## src/rtl/fifo_frame_reader.sv

```systemverilog
// Drain side of the asynchronous sample FIFO: waits for a whole frame, bursts it out
// through a 4-entry skid buffer onto a valid/ready stream with SOF/EOF markers.
module fifo_frame_reader #(
    parameter int DATA_WIDTH  = 10,
    parameter int LEVEL_WIDTH = 14,
    parameter int FRAME_LEN   = 1024,
    parameter bit CONT_MODE   = 1'b0
) (
    input  logic                   rd_clk,
    input  logic                   rd_rst_n,
    input  logic                   start,
    input  logic                   abort,
    output logic                   fifo_rd_en,
    input  logic [DATA_WIDTH-1:0]  fifo_rd_data,
    input  logic                   fifo_rd_empty,
    input  logic [LEVEL_WIDTH-1:0] fifo_rd_water_level,
    output logic [DATA_WIDTH-1:0]  m_data,
    output logic                   m_valid,
    input  logic                   m_ready,
    output logic                   m_sof,
    output logic                   m_eof,
    output logic                   busy,
    output logic                   frame_done,
    output logic [15:0]            underrun_cnt
);
    localparam int CNT_W = $clog2(FRAME_LEN + 1);
    localparam logic [CNT_W-1:0]       CNT_LAST = CNT_W'(FRAME_LEN - 1);
    localparam logic [CNT_W-1:0]       CNT_FULL = CNT_W'(FRAME_LEN);
    localparam logic [LEVEL_WIDTH-1:0] LVL_NEED = LEVEL_WIDTH'(FRAME_LEN);

    typedef enum logic [1:0] {IDLE, WAIT_LVL, BURST, DRAIN} state_t;

    state_t                 state_q;
    state_t                 state_d;
    logic                   lvl_ok_p1;
    logic [CNT_W-1:0]       issued_q;
    logic [CNT_W-1:0]       out_cnt_q;
    logic                   vld_p1;
    logic [2:0]             buf_cnt;
    logic [1:0]             wr_ptr;
    logic [1:0]             rd_ptr;
    logic [DATA_WIDTH-1:0]  buf_mem [0:3];

    logic credit_ok;
    logic issue_req;
    logic underrun_hit;
    logic pop;
    logic last_pop;

    // Credit counts the read still in flight so the buffer can never overflow.
    assign credit_ok    = (buf_cnt + {2'b00, vld_p1}) <= 3'd2;
    assign issue_req    = (state_q == BURST) && (issued_q < CNT_FULL);
    assign fifo_rd_en   = issue_req && credit_ok && !fifo_rd_empty;
    assign underrun_hit = issue_req && credit_ok && fifo_rd_empty;

    assign m_valid  = (buf_cnt != 3'd0);
    assign m_data   = m_valid ? buf_mem[rd_ptr] : '0;
    assign m_sof    = m_valid && (out_cnt_q == '0);
    assign m_eof    = m_valid && (out_cnt_q == CNT_LAST);
    assign pop      = m_valid && m_ready;
    assign last_pop = pop && (out_cnt_q == CNT_LAST);
    assign busy     = (state_q != IDLE);

    always_comb begin
        state_d = state_q;
        if (abort) begin
            state_d = IDLE;
        end else begin
            case (state_q)
                IDLE:     if (start || CONT_MODE) state_d = WAIT_LVL;
                WAIT_LVL: if (lvl_ok_p1) state_d = BURST;
                BURST:    if (issued_q == CNT_FULL) state_d = DRAIN;
                DRAIN:    if (last_pop) state_d = CONT_MODE ? WAIT_LVL : IDLE;
                default:  state_d = IDLE;
            endcase
        end
    end

    always_ff @(posedge rd_clk or negedge rd_rst_n) begin
        if (!rd_rst_n) begin
            state_q      <= IDLE;
            lvl_ok_p1    <= 1'b0;
            issued_q     <= '0;
            out_cnt_q    <= '0;
            vld_p1       <= 1'b0;
            buf_cnt      <= 3'd0;
            wr_ptr       <= 2'd0;
            rd_ptr       <= 2'd0;
            frame_done   <= 1'b0;
            underrun_cnt <= 16'd0;
        end else begin
            state_q    <= state_d;
            lvl_ok_p1  <= !abort && (state_q == WAIT_LVL) && (fifo_rd_water_level >= LVL_NEED);
            frame_done <= last_pop && !abort;
            if (underrun_hit && (underrun_cnt != 16'hFFFF))
                underrun_cnt <= underrun_cnt + 16'd1;

            if (abort) begin
                issued_q  <= '0;
                out_cnt_q <= '0;
                vld_p1    <= 1'b0;
                buf_cnt   <= 3'd0;
                wr_ptr    <= 2'd0;
                rd_ptr    <= 2'd0;
            end else begin
                vld_p1 <= fifo_rd_en;
                if ((state_q == IDLE) || last_pop) begin
                    issued_q  <= '0;
                    out_cnt_q <= '0;
                end else begin
                    if (fifo_rd_en) issued_q  <= issued_q + CNT_W'(1);
                    if (pop)        out_cnt_q <= out_cnt_q + CNT_W'(1);
                end
                if (vld_p1) wr_ptr <= wr_ptr + 2'd1;
                if (pop)    rd_ptr <= rd_ptr + 2'd1;
                case ({vld_p1, pop})
                    2'b10:   buf_cnt <= buf_cnt + 3'd1;
                    2'b01:   buf_cnt <= buf_cnt - 3'd1;
                    default: buf_cnt <= buf_cnt;
                endcase
            end
        end
    end

    // p1: FIFO data returns one cycle after the read; an abort drops it.
    always_ff @(posedge rd_clk) begin
        if (vld_p1 && !abort)
            buf_mem[wr_ptr] <= fifo_rd_data;
    end

endmodule

```

## config.mk

```make
export PLATFORM = asap7
export DESIGN_NAME = fifo_frame_reader
export DESIGN_NICKNAME = d
export VERILOG_FILES = /design/src/rtl/fifo_frame_reader.sv
export SDC_FILE = /design/constraint.sdc
export NUM_CORES = 1
export LEC_CHECK = 0
export CAP_MARGIN = 20
export CORE_ASPECT_RATIO = 1.75
export CORE_MARGIN = 1
export CORE_UTILIZATION = 28
export CORNER = TC
export CTS_BUF_LIST = BUFx8_ASAP7_75t_R
export CTS_CLUSTER_DIAMETER = 5
export DETAILED_ROUTE_END_ITERATION = 16
export DONT_BUFFER_PORTS = 1
export PLACE_DENSITY_LB_ADDON = 0.15
export SLEW_MARGIN = 30
export SYNTH_ARGS = -nofsm -noshare
export SYNTH_HDL_FRONTEND = slang
export SYNTH_SLANG_ARGS = --single-unit
```

## constraint.sdc

```tcl
# times in ps, capacitances in fF
create_clock -name rd_clk -period 691 [get_ports rd_clk]
set_clock_uncertainty 10 [all_clocks]
set_input_delay 0 -clock rd_clk [delete_from_list [all_inputs] [get_ports rd_clk]]
set_output_delay 0 -clock rd_clk [all_outputs]
set_load 1 [all_outputs]
```

==> results of run 1 <==
-- metrics by stage --
step / hold slack, ps / util [%] / total power [W]
2_1_floorplan: -31.2 / - / 0.000273
3_3_place_gp: -30.0 / 30.4 / 0.000279
3_5_place_dp: -29.7 / 30.4 / 0.000281
4_1_cts: 0.702 / 33.9 / 0.000408
5_1_grt: 0.559 / 33.9 / 0.000421
6_report: -0.0158 / 33.9 / 0.000403
-- cell families (layout without fill, tap and decap cells) --
logic type	count (synthesis)	in the layout	share of synthesized area (%)
AO/OA/AOI/OAI	101	101	16.1
XOR/XNOR	24	24	5.83
flip-flops	90	90	45.8
other	1	50	0.0655
buffers and inverters	72	149	6.09
AND/OR/NAND/NOR	183	183	26.1
-- flip-flops by register name (all words and copies together), names as in the netlist --
signal	cells
buf_mem	40
underrun_cnt	16
issued_q	11
out_cnt_q	11
buf_cnt	3
rd_ptr	2
state_q	2
wr_ptr	2
frame_done	1
lvl_ok_p1	1
vld_p1	1
-- worst max-delay path, cell delays in order, from the launching register on --
cell and delay [ps]:
DFFASRHQNx1 98, NAND3x2 70, AOI21x1 44, OR3x1 48, XOR2x2 39, AND2x4 18
-- layout make-up --
class / count / area [µm²]
inverters: 48 / 2.10
repair buffers: 85 / 6.21
fillers: 1164 / 155
clock buffers: 10 / 1.75
clock inverters: 6 / 0.452
multi-input cells: 308 / 32.1
flip-flops and latches: 90 / 30.6
tie cells: 50 / 2.19
well taps: 150 / 4.37
-- path summary, 6_finish.rpt --
check,startpoint,end,slack (ps),cells past startpoint
worst max-delay path,buf_cnt[0]$_DFFE_PN0P_,out_cnt_q[5]$_DFFE_PN0P_,342,5
worst min-delay path,rd_rst_n,issued_q[2]$_DFFE_PN0P_,-0.02,4
worst max register to register,buf_cnt[0]$_DFFE_PN0P_,out_cnt_q[5]$_DFFE_PN0P_,342,5
worst min register to register,out_cnt_q[9]$_DFFE_PN0P_,out_cnt_q[9]$_DFFE_PN0P_,53,1
max in group asynchronous,rd_rst_n,rd_ptr[1]$_DFFE_PN0P_,566,5
min in group rd_clk,fifo_rd_water_level[13],lvl_ok_p1$_DFF_PN0_,3,4
-- per-layer routing --
metal | part of all wire, % | vias up | routed length, µm
M6 | 0 | 0 | 0
M4 | 6.7 | 31 | 93
M3 | 55 | 149 | 773
M2 | 36 | 2492 | 498
M5 | 2.3 | 0 | 32
M1 | - | 1776 | -
M7 | 0 | - | 0
-- layout by cell type (no fill, tap or decap), drive strengths merged --
master and n:
BUF 95, INV 54, DFFASRHQN 50, TIEHI 50, NAND2 43, NOR2 42, DFFHQN 40, AO21 33
OA21 24, OA211 22, OR3 21, AND3 21, XNOR2 18, OR4 14, AND2 13, OAI21 12
AND4 11, OR2 8, XOR2 6, OR5 5, AOI21 4, NOR3 2, AOI211 2, AO32 2
AND5 2, NAND3 1, AO211 1, AOI22 1
-- timing repair --
item,CTS,global route
hold endpoints to repair,125,0
hold buffers,84,0
gates resized for setup,0,0
-- report_power, final --
group          total, W  internal, W  switching (W)
logic          0.000123    0.0000659      0.0000576
clock network  0.000110    0.0000527      0.0000577
registers      0.000169     0.000150      0.0000189
total          0.000403     0.000269       0.000134
==> flow_summary.json, run 1 <==
{
  "initial_core_util_pct": 28.4,
  "synth_flop_cell": "DFFASRHQNx1",
  "mappedNetlistArea_um2": 66.8,
  "violations": "negative hold slack",
  "grt_pass1_wl_mm": 2.22,
  "rsz0062_at_grt": "false",
  "finalSetupViolCount": 0,
  "m4_usage_pct": 2.49,
  "grt_pass1_vias": 4363,
  "ir_drop_v": 0.00121,
  "path_max_fanout": 17,
  "yosysTopAreaCellShare_pct": 28.4,
  "ioPinCount": 62,
  "drt_iter0_drc": 88,
  "die_w_um": 13.7,
  "grt_max_degree": 43,
  "outcome": "complete, but fails checks",
  "worst_pin_slew_ps": 191,
  "synth-seq-area-share_pct": 45.8,
  "layout_min_cycle_time_ps": 349,
  "cts_setup_buffers": 0,
  "critPathArrivalTime_ps": 379,
  "dp_hpwl_um": 943,
  "cts.clk_slew.worst_paths_ps": 18,
  "vias_per_cell": 5.95,
  "numCtsBuffers": 9,
  "fin_nets": 622,
  "ys_ff_latch": 90,
  "post_layout_nonfiller_instances": 747,
  "cts_tree": "done",
  "gp_congestion": 0.510,
  "dp_worst_setup_slack_ps": 341,
  "rows": 75,
  "use_m2_pct": 11.4,
  "fin_crit_sh_pct": 50.5,
  "min_path_type": "in2async",
  "worstSetupStartpointType": "register",
  "diodes": 0,
  "ys_async_sr_fraction_pct": 55.6,
  "fin_tns_setup_ps": 0,
  "cap_violations": 0,
  "yosysTopAreaCell": "DFFASRHQNx1",
  "placed_cell_area_um2": 71.5,
  "cts.sinks": 90,
  "slew_violations": 0,
  "clk_path_buf_depth": 2,
  "syn2layout_area_growth_pct": 19.4,
  "routedWlPerCell_um": 1.87,
  "worstPathRequired_ps": 721,
  "grt_use_total_pct": 5.93,
  "final_area_um2": 79.8,
  "syn_inst": 471,
  "busiest_layer": "M3",
  "post-synth-top-count-cell": "DFFASRHQNx1",
  "drt-total-wl_mm": 1.40,
  "m3_usage_pct": 13.2,
  "hold_slack_ps": -0.0158,
  "hold_viol": 1,
  "yosysUniqueCellTypes": 38,
  "ys.warnings.count": 1,
  "antenna_left": 0,
  "placed_cells": 647,
  "via_count": 4448,
  "overflow": 0,
  "firstDrtPassIters": 3,
  "fin_ws_ps": 342,
  "ys_top_cells_by_count": "DFFASRHQNx1 (50), INVx1 (48), NAND2x1 (43)",
  "coreArea_um2": 235,
  "leakage_nw": 61.9,
  "ys_top_cells_by_area": "DFFASRHQNx1 (28%), DFFHQNx1 (17%), NAND2x1 (5.6%)",
  "dieArea_um2": 307,
  "syn_area_per_cell_um2": 0.142,
  "fmax_mhz": 2860,
  "p_per_area_nw_per_um2": 5050,
  "htreeDepth": 3,
  "maxSlewHeadroom_pct": 40.4,
  "clk_latency_ps": 57,
  "portBuffers": 0,
  "crit_type": "reg2reg",
  "worst_setup_path_end_kind": "register",
  "die_y_um": 22.4,
  "drive_above_1_share_pct": 33.2,
  "clockRootBuffer": "BUFx8",
  "drcViolationCount": 0
}
(Power assumes the default switching activity.)
==> run 2: changes to the inputs <==
--- a/config.mk
+++ b/config.mk
@@ -5,6 +5,7 @@
 export SDC_FILE = /design/constraint.sdc
 export NUM_CORES = 1
 export LEC_CHECK = 0
+export ABC_AREA = 1
 export CAP_MARGIN = 20
 export CORE_ASPECT_RATIO = 1.75
 export CORE_MARGIN = 1
==> constraint.sdc (replaced) <==
# times in ps, capacitances in fF
create_clock -name rd_clk -period 290 [get_ports rd_clk]
set_clock_uncertainty 10 [all_clocks]
set_input_delay 0 -clock rd_clk [delete_from_list [all_inputs] [get_ports rd_clk]]
set_output_delay 0 -clock rd_clk [all_outputs]
set_load 1 [all_outputs]
==> flow_summary.json, run 2 <==
{
  "clockRootBuffer": "BUFx8",
  "cts.clk_slew.worst_paths_ps": 18,
  "p_per_area_nw_per_um2": 14900,
  "r2r_start": "buf_cnt[1]$_DFFE_PN0P_",
  "worst_setup_path_end_kind": "register",
  "mappedNetlistArea_um2": 69.7,
  "min_path_type": "in2async",
  "leakage_nw": 76.7,
  "power_frac_clock_pct": 19.5,
  "ir_drop_v": 0.00350,
  "hold_viol": 0,
  "synth_flop_cell": "DFFASRHQNx1",
  "fin_tns_setup_ps": 0,
  "rsz0062_at_grt": "true",
  "dieArea_um2": 319,
  "dp_hpwl_mm": 1.02,
  "ys_top_cells_by_area": "DFFASRHQNx1 (27%), DFFHQNx1 (17%), AO21x1 (11%)",
  "syn_area_per_cell_um2": 0.136,
  "sw_frac_of_total_pct": 40.3,
  "critPathArrivalTime_ps": 315,
  "regMostFlops": "buf_mem",
  "cts_tree": "done",
  "yosysTopAreaCell": "DFFASRHQNx1",
  "outcome": "finished clean",
  "gp_congestion": 0.537,
  "layout_min_cycle_time_ps": 287,
  "reg_top3": "buf_mem x40, underrun_cnt x16",
  "overflow": 0,
  "die_y_um": 22.9,
  "clk_latency_ps": 56,
  "clk_path_buf_depth": 2,
  "synth-seq-area-share_pct": 43.9,
  "placed_cells": 749,
  "ioPinCount": 62,
  "seqCellArea_um2": 30.6,
  "ys_top_cells_by_count": "AO21x1 (86), NOR2x1 (70), INVx1 (54)",
  "portBuffers": 0,
  "p_total_w": 0.00135,
  "p_switching_w": 0.000544,
  "rows": 77,
  "initial_core_util_pct": 28.2,
  "yosysTopAreaCellShare_pct": 27.2,
  "largest_register_ffs": 40,
  "yosysUniqueCellTypes": 34,
  "cts.sinks": 90,
  "maxSlewHeadroom_pct": 49.0,
  "cp_top_family": "simple AND/OR/NAND/NOR gates",
  "final_cell_mix": "BUFx2 (92), AO21x1 (86), NOR2x1 (69), BUFx3 (60), INVx1 (53)",
  "worstPathRequired_ps": 318,
  "slew_violations": 0,
  "p_int_w": 0.000807,
  "numCtsBuffers": 9,
  "worst_pin_slew_ps": 163,
  "drt-total-wl_mm": 1.46,
  "grt_pass1_wl_mm": 2.35,
  "syn_inst": 514,
  "via_count": 4925,
  "multi_input_area_um2": 34.6,
  "path_buf_inv": 3,
  "ff2ff_setup_slack_ps": 3,
  "worstReg2RegEnd": "underrun_cnt[7]$_DFFE_PN0P_",
  "worst-path-stages": 10,
  "path_max_fanout": 8,
  "diodes": 0,
  "fin_crit_sh_pct": 99.0,
  "routedWlPerCell_um": 1.68,
  "worstSetupStartpointType": "register",
  "post_layout_nonfiller_instances": 870,
  "slowest_stage": "DFFASRHQNx1",
  "crit_type": "reg2reg",
  "seqPwrFrac_pct": 32.4,
  "coreArea_um2": 247,
  "vias_per_cell": 5.66,
  "share_comb_of_total_power_pct": 48.1,
  "final.fill_count": 1227,
  "ys_async_sr_fraction_pct": 55.6,
  "antenna_left": 0,
  "syn2layout_area_growth_pct": 29.7,
  "fmax_mhz": 3480,
  "finalSetupViolCount": 0,
  "post-synth-top-count-cell": "AO21x1",
  "grt_pass1_vias": 4984,
  "drive_above_1_share_pct": 31.4,
  "grt_max_degree": 33,
  "drcViolationCount": 0,
  "ys.warnings.count": 1,
  "grt_use_total_pct": 5.83,
  "htreeDepth": 3,
  "final_common_cell": "BUFx2",
  "drt_iter0_drc": 100,
  "path_cells": "INVx1 > NAND2x1 > AOI21x1 > NOR2x2 > NAND2x2 > BUFx3 > AOI21x1 > BUFx6f > AND2x4 > NOR2x2",
  "cap_violations": 0,
  "ys_ff_latch": 90,
  "firstDrtPassIters": 3,
  "die_w_um": 13.9,
  "r2r_cells": 10,
  "fin_nets": 741,
  "max_stage_delay_ps": 76
}
-- run 2: cell count changes in the layout (fill, tap and decap cells not counted), sizes merged, moves of 7 or more --
cell / delta
OA211: -20
AOI21: +28
INV: +12
XNOR2: -15
NOR2: +35
OA21: -17
BUF: +75
OR4: -13
AND2: -7
AO21: +53
OR3: -10
-- run 2: layout make-up --
type                    count  area share, %
multi-input cells         339           38.3
flip-flops and latches     90           33.9
repair buffers            161           14.7
well taps                 154           4.97
inverters                  60           3.11
tie cells                  50           2.42
clock buffers               9           1.74
clock inverters             7          0.935
-- run 2: per-layer routing --
layer  part of all wire, %  vias to the layer above  routed length, µm  GRT usage, %
M6                       0                        0                  0             0
M4                     5.1                       36                 74          1.62
M7                       0                        -                  0             0
M3                      56                      131                812          13.2
M5                     3.1                        0                 45          2.52
M2                      36                     2734                530          10.9
M1                       -                     2024                  -             -
-- run 2: how the worst max path moves through the flow --
stage                                start                           end
2_1_floorplan  underrun_cnt[1]$_DFFE_PN0P_   underrun_cnt[8]$_DFFE_PN0P_
3_5_place_dp        buf_cnt[1]$_DFFE_PN0P_   underrun_cnt[9]$_DFFE_PN0P_
6_report            buf_cnt[1]$_DFFE_PN0P_   underrun_cnt[7]$_DFFE_PN0P_
3_3_place_gp        buf_cnt[1]$_DFFE_PN0P_  underrun_cnt[12]$_DFFE_PN0P_
4_1_cts             buf_cnt[1]$_DFFE_PN0P_                    fifo_rd_en
5_1_grt             buf_cnt[1]$_DFFE_PN0P_       issued_q[2]$_DFFE_PN0P_
-- run 2: power groups by stage --
stage	logic [W]	clock network, W	registers (W)
2_1_floorplan	0.000466	0	0.000445
3_3_place_gp	0.000588	0	0.000451
3_5_place_dp	0.000590	0	0.000452
4_1_cts	0.000638	0.000273	0.000441
5_1_grt	0.000688	0.000284	0.000440
6_report	0.000650	0.000264	0.000438
-- run 2: cells by family after synthesis --
group,Yosys count,share of synthesized area [%]
compound gates,150,21.8
xor+xnor,9,2.07
buf+inv,84,6.92
flops,90,43.9
other cells,1,0.0627
simple gates,180,25.2
-- run 2: what timing repair did --
| item | in CTS | in global routing |
|---|---|---|
| setup buffers | 5 | 9 |
| hold buffers | 89 | 4 |
| resized for setup | 4 | 3 |
| setup endpoints to repair | 2 | 23 |
| pin swaps | 2 | 4 |
| hold endpoints to repair | 135 | 22 |
-- run 2: worst register-to-register path, stage by stage (launching register included) --
cell and delay, ps:
DFFASRHQNx1 76, INVx1 23, NAND2x1 15, AOI21x1 19
NOR2x2 19, NAND2x2 17, BUFx3 22, AOI21x1 12
BUFx6f 26, AND2x4 21, NOR2x2 9
-- run 2: stage by stage --
| step | hold WS (ps) | worst slack, ps | cell area [µm²] | utilization, % |
|---|---|---|---|---|
| finish | 2.10 | 2.93 | 90.4 | 36.6 |
| global route | 0.793 | -7.70 | 90.4 | 36.6 |
| CTS | -25.9 | -1.69 | 89.3 | 36.2 |
| detailed placement | -29.8 | 0.115 | 79.7 | 32.3 |
| global placement | -29.8 | 4.55 | 79.7 | 32.3 |
| floorplan | -31.2 | -5.43 | 71.9 | - |
